File: src/rtl/ldr_pkg.sv
// ldr_pkg: shared state encodings, widths and lane constants for byte_loader
package ldr_pkg;
    typedef enum logic [2:0] {CLEAR, COLLECT, LOAD, DONE, IDLE} ldr_state_t;
    localparam int LDR_NUM_BYTES = 4;
    localparam int LDR_IDX_W = 2;
    localparam logic [LDR_IDX_W-1:0] LANE0 = 2'b00;
    localparam logic [LDR_IDX_W-1:0] LANE1 = 2'b01;
    localparam logic [LDR_IDX_W-1:0] LANE2 = 2'b10;
    localparam logic [LDR_IDX_W-1:0] LANE3 = 2'b11;
endpackage

File: src/rtl/byte_loader_sync_rise.sv
// sync_rise: SYNC_STAGES-deep synchroniser for an asynchronous pin plus rising-edge detect
module sync_rise #(
    parameter int SYNC_STAGES = 2
) (
    input  logic clk,
    input  logic rst_n,
    input  logic d,
    output logic rise
);
    logic [SYNC_STAGES-1:0] sync;
    logic                   stb_d;
    // shift the pin through the synchroniser and keep one cycle of history
    always_ff @(posedge clk or negedge rst_n) begin
        if (!rst_n) begin
            sync  <= '0;
            stb_d <= 1'b0;
        end else begin
            sync  <= {sync[SYNC_STAGES-2:0], d};
            stb_d <= sync[SYNC_STAGES-1];
        end
    end
    assign rise = sync[SYNC_STAGES-1] & ~stb_d;
endmodule

File: src/rtl/byte_loader.sv
// byte_loader: sequences strobed pin bytes into lanes 0..3 of the register memory; LDR_TIMEOUT_EN adds an inter-byte timeout abort
module byte_loader
    import ldr_pkg::*;
#(
    parameter int SYNC_STAGES    = 2,
    parameter int TIMEOUT_CYCLES = 1000
) (
    input  logic                 clk,
    input  logic                 rst_LDR_n,
    input  logic [7:0]           BYTE_IN,
    input  logic                 BYTE_STB,
    input  logic                 START,
    output logic [7:0]           MEM_IN,
    output logic                 MEM_LOAD,
    output logic [LDR_IDX_W-1:0] MEM_LOAD_VAL,
    output logic                 rst_MEM,
    output logic                 WORD_DONE,
    output logic                 BUSY,
    output logic [LDR_IDX_W-1:0] BYTE_IDX,
    output logic                 TIMEOUT
);
    ldr_state_t           state, nxt;
    logic [LDR_IDX_W-1:0] idx;
    logic                 rise, tmo;

    sync_rise #(.SYNC_STAGES(SYNC_STAGES)) u_stb (
        .clk   (clk),
        .rst_n (rst_LDR_n),
        .d     (BYTE_STB),
        .rise  (rise)
    );

    // next state: START outranks everything, a byte outranks a timeout
    always_comb begin
        nxt = (START && state != CLEAR) ? CLEAR :
              (state == CLEAR)          ? COLLECT :
              (state == COLLECT)        ? (rise ? LOAD : (tmo ? CLEAR : COLLECT)) :
              (state == LOAD)           ? ((idx == LANE3) ? DONE : COLLECT) :
              IDLE;
    end

    // state, lane index and all outputs registered from the next state
    always_ff @(posedge clk or negedge rst_LDR_n) begin
        if (!rst_LDR_n) begin
            state        <= CLEAR;
            rst_MEM      <= 1'b1;
            BUSY         <= 1'b1;
            MEM_LOAD     <= 1'b0;
            WORD_DONE    <= 1'b0;
            MEM_IN       <= '0;
            MEM_LOAD_VAL <= LANE0;
            idx          <= LANE0;
        end else begin
            state     <= nxt;
            rst_MEM   <= nxt == CLEAR;
            BUSY      <= nxt == CLEAR || nxt == COLLECT || nxt == LOAD;
            MEM_LOAD  <= nxt == LOAD;
            WORD_DONE <= nxt == DONE;
            if (nxt == LOAD) begin
                MEM_IN       <= BYTE_IN;
                MEM_LOAD_VAL <= idx;
            end
            if (nxt == CLEAR)
                idx <= LANE0;
            else if (state == LOAD)
                idx <= idx + 2'd1;
        end
    end

    assign BYTE_IDX = idx;

`ifdef LDR_TIMEOUT_EN
    localparam int CW = $clog2(TIMEOUT_CYCLES + 1);
    logic [CW-1:0] cnt;

    assign tmo = state == COLLECT && idx != LANE0 && cnt == CW'(TIMEOUT_CYCLES);

    // count idle cycles between bytes of a started word; pulse TIMEOUT on abort
    always_ff @(posedge clk or negedge rst_LDR_n) begin
        if (!rst_LDR_n) begin
            cnt     <= '0;
            TIMEOUT <= 1'b0;
        end else begin
            cnt     <= (state == COLLECT && nxt == COLLECT && idx != LANE0) ? cnt + CW'(1) : '0;
            TIMEOUT <= tmo & ~rise & ~START;
        end
    end
`else
    logic unused_timeout;
    assign unused_timeout = |TIMEOUT_CYCLES;
    assign tmo            = 1'b0;
    assign TIMEOUT        = 1'b0;
`endif
endmodule
File: config.mk
export PLATFORM = ihp-sg13g2
export DESIGN_NAME = byte_loader
export DESIGN_NICKNAME = d
export VERILOG_FILES = /design/src/rtl/ldr_pkg.sv /design/src/rtl/byte_loader_sync_rise.sv /design/src/rtl/byte_loader.sv
export SDC_FILE = /design/constraint.sdc
export NUM_CORES = 1
export LEC_CHECK = 0
export BUFFER_PORTS_ARGS = -buffer_cell sg13g2_buf_2
export CAP_MARGIN = 20
export CORE_AREA = 24 24 87 90
export DETAILED_ROUTE_END_ITERATION = 8
export DIE_AREA = 0 0 111 114
export GPL_TIMING_DRIVEN = 0
export PLACE_DENSITY = 0.7
export SYNTH_ARGS = -nofsm -noshare
export SYNTH_HDL_FRONTEND = slang
export SYNTH_HIERARCHICAL = 1
export SYNTH_SLANG_ARGS = --single-unit
File: constraint.sdc
create_clock -name clk -period 0.9 [get_ports clk]
set_input_delay 0.225 -clock clk [delete_from_list [all_inputs] [get_ports clk]]
set_output_delay 0.225 -clock clk [all_outputs]
set_load 0.1 [all_outputs]
## Word-level counts from Yosys, hierarchy flattened

Cells that the tools add are included.
Widths: inputs -> output; s select.

| operators by class | value |
|---|---|
| reduce and logical (&&, ||, !) cells | 7 |
| $add $sub $neg | 1 |
| eq/ne operators | 6 |
| bitwise operators | 2 |
| muxes and demuxes | 8 |

Operators by type and width:

| cell | count |
|---|---|
| $mux 3 | 4 |
| $eq 3x2->1 const B | 3 |
| $mux 2 | 4 |
| $eq 3x1->1 const B | 2 |
| $logic_not 3->1 | 2 |
| $reduce_bool 3->1 | 1 |
| $add 2x1->2 const B | 1 |
| $eq 2x2->1 const B | 1 |
| $logic_or 1x1->1 | 2 |
| $reduce_bool 2->1 | 1 |
| $and 1x1->1 | 1 |
| $logic_and 1x1->1 | 1 |
| $not 1->1 | 1 |

| storage, ports and cells | value |
|---|---|
| logic and storage cells | 34 |
| flip-flop bits (word level) | 22 |

## Longest topological paths before layout

Gate-level depths: netlist of run 1.

| depth | value |
|---|---|
| depth in word-level cells | 9 |
| gate-level depth with buffers | 5 |
| depth with buffers taken out | 4 |

## Cells and area by module

Netlist of run 1, hierarchy kept.

By module, submodules not included:

| module | area an instance (um2) | cells an instance | seq. area each (um2) | times used |
|---|---|---|---|---|
| byte_loader | 1456.9 | 65 | 930.8 | 1 |
| sync_rise | 159.7 | 4 | 147.0 | 1 |

## Least setup slack after synthesis of run 1

OpenSTA, ideal clock, no wires.

| timing | value |
|---|---|
| kind | register to register |
| from | reg idx[0] (netlist: BYTE_IDX[0]) |
| to | reg idx[1] (netlist: BYTE_IDX[1]) |
| slack | -0.078 ns |
| arrival | 0.861 ns |
| stages on the path, launching flop included | 4 |
| period minus slack after synthesis | 0.978 ns |
| required time | 0.783 ns |
| library setup time | 0.117 ns |
| path through | dfrbpq_1 nand2b_1 o21ai_1 a21o_1 |

| on the way | value |
|---|---|
| cells in the longest elaborated chain, start to end | 8 |
| elaborated cells between the ends (all ways) | 11 |
| those cells by class | 1 x add/sub; 1 x eq/ne; 7 x mux; 2 x reduce/logical |

RTL lines:

| element | RTL line | RTL |
|---|---|---|
| start, declared | byte_loader.sv:23 | `logic [LDR_IDX_W-1:0] idx;` |
| start signal, assigned | byte_loader.sv:66 | `idx <= idx + 2'd1;` |
| $eq 2x2->1 | byte_loader.sv:38 | `(state == LOAD) ? ((idx == LANE3) ? DONE : COLLECT) :` |
| $mux 2 | byte_loader.sv:38 |  |
| $mux 3 | byte_loader.sv:38 |  |
| $mux 3 | byte_loader.sv:37 | `(state == COLLECT) ? (rise ? LOAD : (tmo ? CLEAR : COLLECT)) :` |
| $mux 3 | byte_loader.sv:36 | `(state == CLEAR) ? COLLECT :` |
| $mux 3 | byte_loader.sv:35 | `nxt = (START && state != CLEAR) ? CLEAR :` |
| $logic_not 3->1 | byte_loader.sv:63 | `if (nxt == CLEAR)` |
| $mux 2 / $reduce_bool 2->1 (equally long branches) | n/a |  |

Several ways; a longest one is shown, not always the timed one. The select of a mux whose other input is x is not followed.
A chain may end at the register's enable or synchronous reset.

## Worst setup path in the final report of run 1

| timing | value |
|---|---|
| from | reg u_stb.sync[1] |
| to | reg MEM_IN[7] |

| on the way | value |
|---|---|
| cells in the longest elaborated chain, start to end | 6 |

RTL lines:

| element | RTL line | RTL |
|---|---|---|
| start, declared | byte_loader_sync_rise.sv:10 | `logic [SYNC_STAGES-1:0] sync;` |
| start signal, assigned | byte_loader_sync_rise.sv:18 | `sync <= {sync[SYNC_STAGES-2:0], d};` |
| $and 1x1->1 | byte_loader_sync_rise.sv:22 | `assign rise = sync[SYNC_STAGES-1] & ~stb_d;` |
| named net rise | byte_loader.sv:24 | `logic rise, tmo;` |
| $mux 2 | byte_loader.sv:37 |  |
| $mux 3 | byte_loader.sv:37 |  |
| $mux 3 | byte_loader.sv:36 |  |
| $mux 3 | byte_loader.sv:35 |  |
| $eq 3x2->1 | byte_loader.sv:59 | `if (nxt == LOAD) begin` |
| end signal, assigned | byte_loader.sv:50 | `MEM_IN <= '0;` |
| end signal, assigned | byte_loader.sv:60 | `MEM_IN <= BYTE_IN;` |
| end, declared | byte_loader.sv:13 | `output logic [7:0] MEM_IN,` |

The timed path passes the listed nets, and every way through them passes these cells.

==> key figures, run 1 <==
Status
  • Outcome: complete, but fails checks
  • Failing checks: negative setup slack

Logic synthesis
  • Yosys top cell area share: 66.7%
  • Top post-synthesis cells by area: dfrbpq_1, mux2_1, a21o_1
  • Main synth FF type: dfrbpq_1
  • Compound-Gate Fraction of Synth Area: 7.18%
  • Largest family of logic cells by synthesized area: multiplexers
  • Synthesized cell area: 1620 sq um
  • Avg Cell Area, Syn: 23.4 sq um
  • Top post-synthesis cells by count: dfrbpq_1, mux2_1, nor2_1
  • Syn Inst Count: 69
  • Post-synthesis simple-gate area fraction: 9.54%
  • Top-count cell post-synth: dfrbpq_1
  • Syn Nets: 81
  • Yosys cell types: 20
  • XOR/XNOR share of the synthesized area: 0%
  • Yosys warns: 4
  • Yosys reg bits: 22
  • Area leader, netlist: dfrbpq_1
  • Multiplexer area fraction after synthesis: 12.6%
  • Post-synthesis sequential area ratio: 66.7%

Cells and area
  • Nets@finish: 132
  • Fill count: 219
  • Final cell utilization of the core: 56.2%
  • Area delta synth->final: 32.1%
  • ANT cells: 0
  • Layout Cells excl Fill: 121
  • Share of cells above drive strength 1: 36.4%

Detailed routing
  • Vias: 651
  • Metal3 Wirelength: 1560 um
  • Wire per inst: 25.0 um
  • Antenna viol nets, final: 0
  • Metal2 wire length: 1440 um
  • Number of DRC markers in iteration 0: 45
  • WL Metal4: 26 um
  • Drt pass-1 iters: 4
  • Via/cell ratio: 5.38
  • Final WL: 3030 um
  • Drt drc: 0

Global routing
  • First-pass GRT wire length: 4840 um
  • Grt ovf: 0
  • Largest net degree at the start of global routing: 9
  • Initial antenna violation count: 0
  • Vias in the first global route: 739
  • Total GRT Usage: 3.57%

Clock tree
  • Hold_buf cts: 0
  • Clock slew at reported path FFs: 0.07 ns
  • CTS tree: done
  • Clk root buf: buf_2
  • Worst skew pair latency: 0.20 ns
  • H-tree Lvls: 2
  • CTS sink cnt: 22
  • Num CTS Buffers: 5
  • Clock Tree Buf Depth: 2

Timing
  • Slew @ Worst Pin: 0.225 ns
  • Hold Worst Slack: 0.105 ns
  • Hold Vio Cnt, Final: 0
  • Final worst-path cycle share: 106%
  • Max-fanout violation count: 0
  • Setup Viol. Count Final: 10
  • Final Max Slew Viols: 0
  • Highest clock rate: 1050 MHz
  • Worst slew margin: 91.0%
  • Final Skew: 0.00829 ns
  • Setup ws final: -0.0543 ns
  • Unrepaired setup endpoints after global routing: yes
  • Period minus WS final: 0.954 ns

Floorplan
  • Die height: 114 um
  • Rows: 16
  • I/O Pins: 29
  • DIE WIDTH: 111 um
  • Die Area: 12,700 sq um
  • Total core area: 3800 sq um
  • # Taps: 0
  • Initial Utilization: 42.5%

Place
  • I/O Buffers: 27
  • Post-Place Cells: 101
  • GP Congestion: 0.526
  • Dpl hpwl: 2270 um

Worst setup path
  • CP arrival: 1.03 ns
  • CP max-delay cell: dfrbpq_1
  • Setup CP Type: reg -> reg
  • Worst EP required: 0.98 ns
  • CP Launch Type: register
  • Cell Chain, Critical Path: nor2b_2 > nand3b_1 > nor2_2 > buf_8 > buf_1 > mux2_1
  • Critical-path maximum fanout: 3
  • Setup crit end kind: register
  • Slowest stage delay, CP: 0.20 ns

Power
  • P per Cell Area: 1420 nW/um^2
  • Max VDD drop: 0.00601 V
  • Total Power: 3040 uW
  • Static leakage: 0.116 uW

Flow run
  • MaxCap Viol Count: 0

Hold path
  • Hold Path Class: in -> reg
==> cells in the final DEF (no fill, tap or decap) <==
cell,synthesis,layout
dfrbpq_1,22,19
mux2_2,2,2
or2_1,1,1
o21ai_1,2,2
mux2_1,9,9
a22oi_1,1,1
nand3b_1,1,1
dfrbpq_2,0,3
nand2_1,1,1
nand4_1,1,1
buf_4,0,1
a21o_1,4,4
nor2_2,1,1
nor2_1,6,6
tielo,1,1
buf_1,1,16
buf_2,0,31
a21oi_2,0,1
nor2b_2,1,1
inv_1,5,7
buf_8,1,3
buf_16,0,1
nand2b_1,4,4
a21oi_1,4,3
nor4_1,1,1
==> flip-flops by register name, indices dropped and copies added, names as in the netlist <==
signal        cells
BUSY              1
BYTE_IDX          2
MEM_IN            8
MEM_LOAD          1
MEM_LOAD_VAL      2
WORD_DONE         1
rst_MEM           1
state             3
u_stb/stb_d       1
u_stb/sync        2
==> kinds of logic (layout without fill, tap and decap cells) <==
group / after synthesis / count (layout)
muxes: 11 / 11
AOI/OAI and AO/OA: 11 / 11
buffers and inverters: 7 / 59
other: 1 / 1
and+or+nand+nor: 17 / 17
DFF: 22 / 22
==> power breakdown <==
group	switching, uW	internal (uW)	total (uW)
clock	212	130	342
sequential	70.1	1580	1650
combinational	782	269	1050
total	1060	1980	3040
==> worst paths after layout <==
path	depth (start not counted)	endpoint	slack, ns	startpoint
worst max-delay path	6	MEM_IN[7]	-0.05	u_stb/sync[1]
min in group asynchronous	2	rst_MEM	0.43	rst_LDR_n
max in group asynchronous	3	MEM_LOAD	0.18	rst_LDR_n
worst max register to register	6	MEM_IN[7]	-0.05	u_stb/sync[1]
worst min register to register	0	u_stb/sync[1]	0.21	u_stb/sync[0]
worst min-delay path	1	u_stb/sync[0]	0.10	BYTE_STB
==> cell type report <==
cell class	instances	area (sq um)	area share (%)
tie cells	1	7.26	0.340
plain buffers	2	30.8	1.44
inverters	5	27.2	1.27
repair buffers	44	445	20.8
flip-flops and latches	22	1080	50.7
multi-input cells	39	479	22.4
clock buffers	6	52.6	2.46
clock inverters	2	10.9	0.510
==> critical path, delay by kind of cell (launching register included) <==
kind                   cells  cell delay (ns)
buffers and inverters      2             0.17
DFF                        1             0.20
muxes                      1             0.16
and+or+nand+nor            3             0.32
==> what timing repair did <==
| item | CTS | global route |
|---|---|---|
| resized for setup | 9 | 4 |
| setup buffers | 12 | 2 |
| pin swaps | 1 | 1 |
| endpoints found under the setup margin | 12 | 13 |
==> through the flow <==
stage	setup slack [ns]	instance area, sq um	setup TNS, ns
2_1_floorplan	0.0508	1620	0
4_1_cts	-0.0634	2110	-0.545
6_report	-0.0543	2140	-0.448
3_3_place_gp	-0.0618	1870	-0.531
3_5_place_dp	-0.314	1900	-2.56
5_1_grt	-0.119	2140	-1.09
==> metal layers <==
metal	share of wire, %	up-vias	global-route usage, %
Metal5	0	-	0
Metal4	0.86	0	0
Metal3	52	7	6.48
Metal2	48	292	7.94
Metal1	-	352	-
(Power assumes the default switching activity.)
==> run 2: changes to the inputs <==
==> constraint.sdc (replaced) <==
create_clock -name clk -period 0.9 [get_ports clk]
set_input_delay 0.225 -clock clk [delete_from_list [all_inputs] [get_ports clk]]
set_output_delay 0.225 -clock clk [all_outputs]
set_load 0.05 [all_outputs]
==> key figures, run 2 (synthesis results as in run 1) <==
Status
  • Outcome: complete, but fails checks (unchanged)
  • Failing checks: negative setup slack (unchanged)

Cells and area
  • ANT cells: 0 (unchanged)
  • Area delta synth->final: 27.8% (was 32.1%)
  • Number of flip-flops in the largest register: 8 (unchanged)
  • Nets@finish: 126 (was 132)
  • Share of cells above drive strength 1: 36.0% (was 36.4%)
  • Biggest register: MEM_IN (unchanged)
  • Commonest non-fill, non-tap cell in the layout: buf_2 (unchanged)
  • Commonest non-fill, non-tap cells in the layout: buf_2, dfrbpq_1, buf_1 (unchanged)
  • Largest regs: MEM_IN (8), state (3) (unchanged)

Worst setup path
  • Setup crit end kind: register (unchanged)
  • CP Launch Type: register (unchanged)
  • Setup CP Type: reg -> reg (unchanged)
  • R2R Setup Slk: -0.04 ns (was -0.05 ns)
  • Critical-path maximum fanout: 8 (was 3)
  • RR Endpoint: MEM_IN[4] (was MEM_IN[7])
  • Worst r2r src: u_stb/sync[1] (unchanged)
  • CP max-delay cell: dfrbpq_1 (unchanged)
  • Cell Chain, Critical Path: nor2b_2 > nand3b_1 > nor2_2 > buf_8 > buf_16 > mux2_1 (was nor2b_2 > nand3b_1 > nor2_2 > buf_8 > buf_1 > mux2_1)
  • R2r worst-path depth: 6 (unchanged)
  • Worst EP required: 0.98 ns (about the same)
  • CP arrival: 1.02 ns (was 1.03 ns)
  • Slowest stage delay, CP: 0.19 ns (was 0.20 ns)

Floorplan
  • Rows: 16 (unchanged)
  • # Taps: 0 (unchanged)
  • Initial Utilization: 42.5% (unchanged)
  • Die height: 114 um (unchanged)
  • I/O Pins: 29 (unchanged)
  • Total core area: 3800 sq um (unchanged)
  • Die Area: 12,700 sq um (unchanged)
  • DIE WIDTH: 111 um (unchanged)

Power
  • Total Power: 2680 uW (was 3040 uW)
  • P per Cell Area: 1300 nW/um^2 (was 1420 nW/um^2)
  • Logic pwr share: 26.6% (was 34.6%)
  • Switching power: 723 uW (was 1060 uW)
  • Sequential share of power: 61.7% (was 54.2%)
  • Internal power: 1960 uW (was 1980 uW)
  • Static leakage: 0.120 uW (was 0.116 uW)
  • Max VDD drop: 0.00418 V (was 0.00601 V)
  • Sw frac: 27.0% (was 35.0%)
  • Clock share of power: 11.7% (was 11.2%)

Timing
  • Final Max Slew Viols: 0 (unchanged)
  • Hold Vio Cnt, Final: 0 (unchanged)
  • Final Skew: 0.00283 ns (was 0.00829 ns)
  • Highest clock rate: 1070 MHz (was 1050 MHz)
  • Setup ws final: -0.0383 ns (was -0.0543 ns)
  • Final worst-path cycle share: 104% (was 106%)
  • Max-fanout violation count: 0 (unchanged)
  • Worst slew margin: 90.9% (was 91.0%)
  • Hold Worst Slack: 0.114 ns (was 0.105 ns)
  • Period minus WS final: 0.938 ns (was 0.954 ns)
  • Slew @ Worst Pin: 0.228 ns (was 0.225 ns)
  • Unrepaired setup endpoints after global routing: yes (unchanged)
  • Setup Viol. Count Final: 8 (was 10)

Global routing
  • First-pass GRT wire length: 4550 um (was 4840 um)
  • Largest net degree at the start of global routing: 9 (unchanged)
  • Vias in the first global route: 640 (was 739)
  • Total GRT Usage: 3.50% (was 3.57%)
  • Initial antenna violation count: 0 (unchanged)
  • Grt ovf: 0 (unchanged)

Detailed routing
  • Drt pass-1 iters: 4 (unchanged)
  • Via/cell ratio: 5.58 (was 5.38)
  • Vias: 636 (was 651)
  • Final WL: 2940 um (was 3030 um)
  • Wire per inst: 25.8 um (was 25.0 um)
  • Drt drc: 0 (unchanged)
  • Number of DRC markers in iteration 0: 45 (unchanged)
  • Antenna viol nets, final: 0 (unchanged)

Place
  • Worst slack at placement: -0.315 ns (was -0.314 ns)
  • GP Congestion: 0.526 (about the same)
  • Dpl hpwl: 2230 um (was 2270 um)
  • I/O Buffers: 27 (unchanged)

Clock tree
  • CTS tree: done (unchanged)
  • Clock Tree Buf Depth: 2 (unchanged)
  • Worst skew pair latency: 0.19 ns (was 0.20 ns)
  • Num CTS Buffers: 5 (unchanged)
  • H-tree Lvls: 2 (unchanged)
  • Clock slew at reported path FFs: 0.06 ns (was 0.07 ns)
  • CTS sink cnt: 22 (unchanged)
  • Clk root buf: buf_2 (unchanged)

Hold path
  • Hold Crit Endpoint: u_stb/sync[0] (unchanged)
  • Hold Path Class: in -> reg (unchanged)
  • Min-delay src: BYTE_STB (unchanged)
  • Hold path cells: 1 (unchanged)

Flow run
  • MaxCap Viol Count: 0 (unchanged)
==> run 2: cell count changes in the layout (fill, tap and decap cells not counted) <==
cell / previous run / this run
a21oi_2: 1 / 0
dfrbpq_1: 19 / 20
a21oi_1: 3 / 4
buf_2: 31 / 30
buf_4: 1 / 2
buf_8: 3 / 2
buf_1: 16 / 10
dfrbpq_2: 3 / 2
==> run 2: timing repair <==
item,in CTS,in global routing
pin swaps,1,1
hold buffers,0,0
setup buffers,6,1
resized for setup,7,4
endpoints found under the setup margin,11,12
==> run 2: stage by stage <==
| step | instances | area (sq um) | util (%) | setup TNS, ns |
|---|---|---|---|---|
| final | 114 | 2070 | 54.3 | -0.267 |
| after global routing | 114 | 2070 | 54.3 | -0.929 |
| after CTS | 114 | 2040 | 53.8 | -0.381 |
| after detailed placement | 101 | 1900 | 49.9 | -2.39 |
| after global placement | 96 | 1860 | 49.0 | -0.503 |
| after floorplan | 69 | 1620 | - | 0 |
==> run 2: layer usage <==
layer,wire length [um],vias up,global-route usage (%)
Metal5,0,-,0
Metal4,22,0,0
Metal3,1480,6,5.77
Metal2,1430,290,8.60
Metal1,-,340,-
==> run 2: area by class of cell <==
type | count | area, sq um
multi-input cells | 39 | 474
plain buffers | 2 | 30.8
flip-flops and latches | 22 | 1080
fillers | 220 | 1740
tie cells | 1 | 7.26
repair buffers | 38 | 390
inverters | 5 | 27.2
clock buffers | 5 | 45.4
clock inverters | 2 | 10.9
==> run 2: how the worst max path moves through the flow <==
stage | end | startpoint | depth (start not counted) | slack [ns]
floorplan | MEM_LOAD_VAL[0] | u_stb/sync[1] | 5 | 0.05
global placement | MEM_IN[6] | START | 5 | -0.06
detailed placement | MEM_IN[4] | START | 6 | -0.32
CTS | MEM_IN[4] | u_stb/sync[1] | 6 | -0.05
global route | MEM_IN[3] | u_stb/sync[1] | 6 | -0.11
finish | MEM_IN[4] | u_stb/sync[1] | 6 | -0.04
==> run 2: critical path, delay by kind of cell, from the launching register on <==
kind / cells / cell delay [ns]
buffers and inverters: 2 / 0.17
DFF: 1 / 0.19
muxes: 1 / 0.15
and+or+nand+nor: 3 / 0.32
==> run 2: power groups by stage <==
| stage | clock network, uW | registers (uW) | logic [uW] |
|---|---|---|---|
| after floorplan | 0 | 1950 | 187 |
| after global placement | 0 | 1670 | 671 |
| after detailed placement | 0 | 1670 | 687 |
| after CTS | 327 | 1650 | 715 |
| final | 314 | 1650 | 713 |
| after global routing | 360 | 1670 | 766 |
==> run 3: changes to the inputs <==
CAP_MARGIN = not set   (was 20)
CORE_AREA = not set   (was 24 24 87 90)
CORE_MARGIN = 24   (was not set)
CORE_UTILIZATION = 40   (was not set)
DIE_AREA = not set   (was 0 0 111 114)
PLACE_DENSITY = 0.68   (was 0.7)
==> key figures, run 3 (synthesis results as in run 1) <==
Place
  • Worst slack at placement: -0.312 ns (was -0.315 ns)
  • Post-Place Cells: 101 (unchanged)
  • Dpl hpwl: 2350 um (was 2230 um)
  • I/O Buffers: 27 (unchanged)
  • GP Congestion: 0.486 (was 0.526)

Floorplan
  • DIE WIDTH: 112 um (was 111 um)
  • Total core area: 3830 sq um (was 3800 sq um)
  • # Taps: 0 (unchanged)
  • Rows: 16 (unchanged)
  • Die height: 112 um (was 114 um)
  • I/O Pins: 29 (unchanged)
  • Die Area: 12,400 sq um (was 12,700 sq um)
  • Initial Utilization: 42.2% (was 42.5%)

Worst setup path
  • Cell Chain, Critical Path: nor2b_2 > nand3b_1 > nor2_2 > buf_8 > buf_16 > mux2_1 (unchanged)
  • Critical-path maximum fanout: 8 (unchanged)
  • Worst EP required: 0.97 ns (was 0.98 ns)
  • Slowest stage delay, CP: 0.19 ns (about the same)
  • CP Launch Type: register (unchanged)
  • CP arrival: 1.05 ns (was 1.02 ns)
  • CP max-delay cell: dfrbpq_1 (unchanged)
  • Worst r2r src: u_stb/sync[1] (unchanged)
  • Crit path buffers/inverters: 2 (unchanged)
  • Setup CP Type: reg -> reg (unchanged)
  • Worst Setup SP: u_stb/sync[1] (unchanged)
  • Setup crit end kind: register (unchanged)
  • Top delay family on crit path: simple AND/OR/NAND/NOR gates (unchanged)

Cells and area
  • Number of flip-flops in the largest register: 8 (unchanged)
  • Largest regs: MEM_IN (8), state (3) (unchanged)
  • Share of cells above drive strength 1: 36.0% (unchanged)
  • Commonest non-fill, non-tap cell in the layout: buf_2 (unchanged)
  • Commonest non-fill, non-tap cells in the layout: buf_2, dfrbpq_1, buf_1 (unchanged)
  • Nets@finish: 126 (unchanged)
  • Biggest register: MEM_IN (unchanged)
  • Area delta synth->final: 26.6% (was 27.8%)
  • ANT cells: 0 (unchanged)
  • Layout Cells excl Fill: 114 (unchanged)

Clock tree
  • Hold_buf cts: 0 (unchanged)
  • Clock Tree Buf Depth: 2 (unchanged)
  • Clk root buf: buf_2 (unchanged)
  • Clock slew at reported path FFs: 0.06 ns (about the same)
  • Num CTS Buffers: 5 (unchanged)
  • H-tree Lvls: 2 (unchanged)
  • CTS tree: done (unchanged)
  • CTS sink cnt: 22 (unchanged)
  • Worst skew pair latency: 0.19 ns (about the same)

Detailed routing
  • Antenna viol nets, final: 0 (unchanged)
  • Wire per inst: 27.1 um (was 25.8 um)
  • Vias: 640 (was 636)
  • Final WL: 3090 um (was 2940 um)
  • Number of DRC markers in iteration 0: 30 (was 45)
  • Via/cell ratio: 5.61 (was 5.58)
  • Drt pass-1 iters: 4 (unchanged)
  • Drt drc: 0 (unchanged)

Flow run
  • MaxCap Viol Count: 0 (unchanged)

Global routing
  • Total GRT Usage: 3.47% (was 3.50%)
  • Initial antenna violation count: 0 (unchanged)
  • First-pass GRT wire length: 4510 um (was 4550 um)
  • Vias in the first global route: 693 (was 640)
  • Largest net degree at the start of global routing: 9 (unchanged)
  • Grt ovf: 0 (unchanged)

Timing
  • Slew @ Worst Pin: 0.226 ns (was 0.228 ns)
  • Setup Viol. Count Final: 10 (was 8)
  • Final Skew: 0.0102 ns (was 0.00283 ns)
  • Final worst-path cycle share: 109% (was 104%)
  • Max-fanout violation count: 0 (unchanged)
  • Highest clock rate: 1020 MHz (was 1070 MHz)
  • Worst slew margin: 91.0% (was 90.9%)
  • Setup TNS: -0.608 ns (was -0.267 ns)
  • Setup ws final: -0.0793 ns (was -0.0383 ns)
  • Period minus WS final: 0.979 ns (was 0.938 ns)
  • Final Max Slew Viols: 0 (unchanged)
  • Hold Vio Cnt, Final: 0 (unchanged)
  • Unrepaired setup endpoints after global routing: yes (unchanged)

Hold path
  • Hold Path Class: in -> reg (unchanged)
  • Min-delay src: BYTE_STB (unchanged)

Power
  • Total Power: 2670 uW (was 2680 uW)
  • Max VDD drop: 0.00917 V (was 0.00418 V)
  • P per Cell Area: 1310 nW/um^2 (was 1300 nW/um^2)
  • Static leakage: 0.125 uW (was 0.120 uW)

Status
  • Outcome: complete, but fails checks (unchanged)
  • Failing checks: negative setup slack (unchanged)
==> run 3: cell types whose count changed in the layout (fill, tap and decap cells not counted) <==
cell / before / now
buf_4: 2 / 1
buf_8: 2 / 1
buf_2: 30 / 32
==> run 3: where the power goes <==
| group | internal [uW] | switching [uW] |
|---|---|---|
| logic | 251 | 452 |
| registers | 1580 | 75.3 |
| clock network | 118 | 199 |
| total | 1950 | 726 |
==> run 3: worst paths after layout <==
check	endpoint	slack, ns	cells after the start
max in group asynchronous	MEM_IN[3]	0.14	3
hold / removal	u_stb/sync[0]	0.12	1
setup reg to reg	MEM_IN[3]	-0.08	6
hold reg to reg	u_stb/stb_d	0.20	0
min in group asynchronous	state[2]	0.21	1
setup / recovery	MEM_IN[3]	-0.08	6
==> run 3: what timing repair did <==
| item | in CTS | in global routing |
|---|---|---|
| setup endpoints to repair | 11 | 10 |
| gates resized for setup | 7 | 1 |
| hold endpoints to repair | 0 | 0 |
| pin swaps | 1 | 1 |
| setup buffers | 4 | 2 |
==> run 3: layout make-up <==
cell class / count / area [sq um]
Inverter: 5 / 27.2
Clock buffer: 5 / 45.4
Multi-Input combinational cell: 39 / 474
Timing Repair Buffer: 38 / 370
Tie cell: 1 / 7.26
Fill cell: 209 / 1790
Buffer: 2 / 30.8
Clock inverter: 2 / 10.9
Sequential cell: 22 / 1080
==> run 3: routing by layer <==
| metal | vias up | track usage, % | routed length, um |
|---|---|---|---|
| Metal1 | 340 | - | - |
| Metal2 | 288 | 9.67 | 1880 |
| Metal3 | 12 | 4.83 | 1140 |
| Metal4 | 0 | 0 | 69 |
| Metal5 | - | 0 | 0 |
==> run 3: worst register-to-register path, stage by stage (launching register included) <==
cell and delay (ns):
dfrbpq_1 0.19, nor2b_2 0.12, nand3b_1 0.14, nor2_2 0.10, buf_8 0.10, buf_16 0.07
mux2_1 0.16
==> run 3: metrics by stage <==
stage	hold WS, ns	utilization, %	cell area, sq um
floorplan	0.184	-	1620
global placement	0.184	48.6	1860
detailed placement	0.186	49.5	1900
CTS	0.113	53.0	2030
global route	0.0905	53.4	2050
finish	0.121	53.4	2050
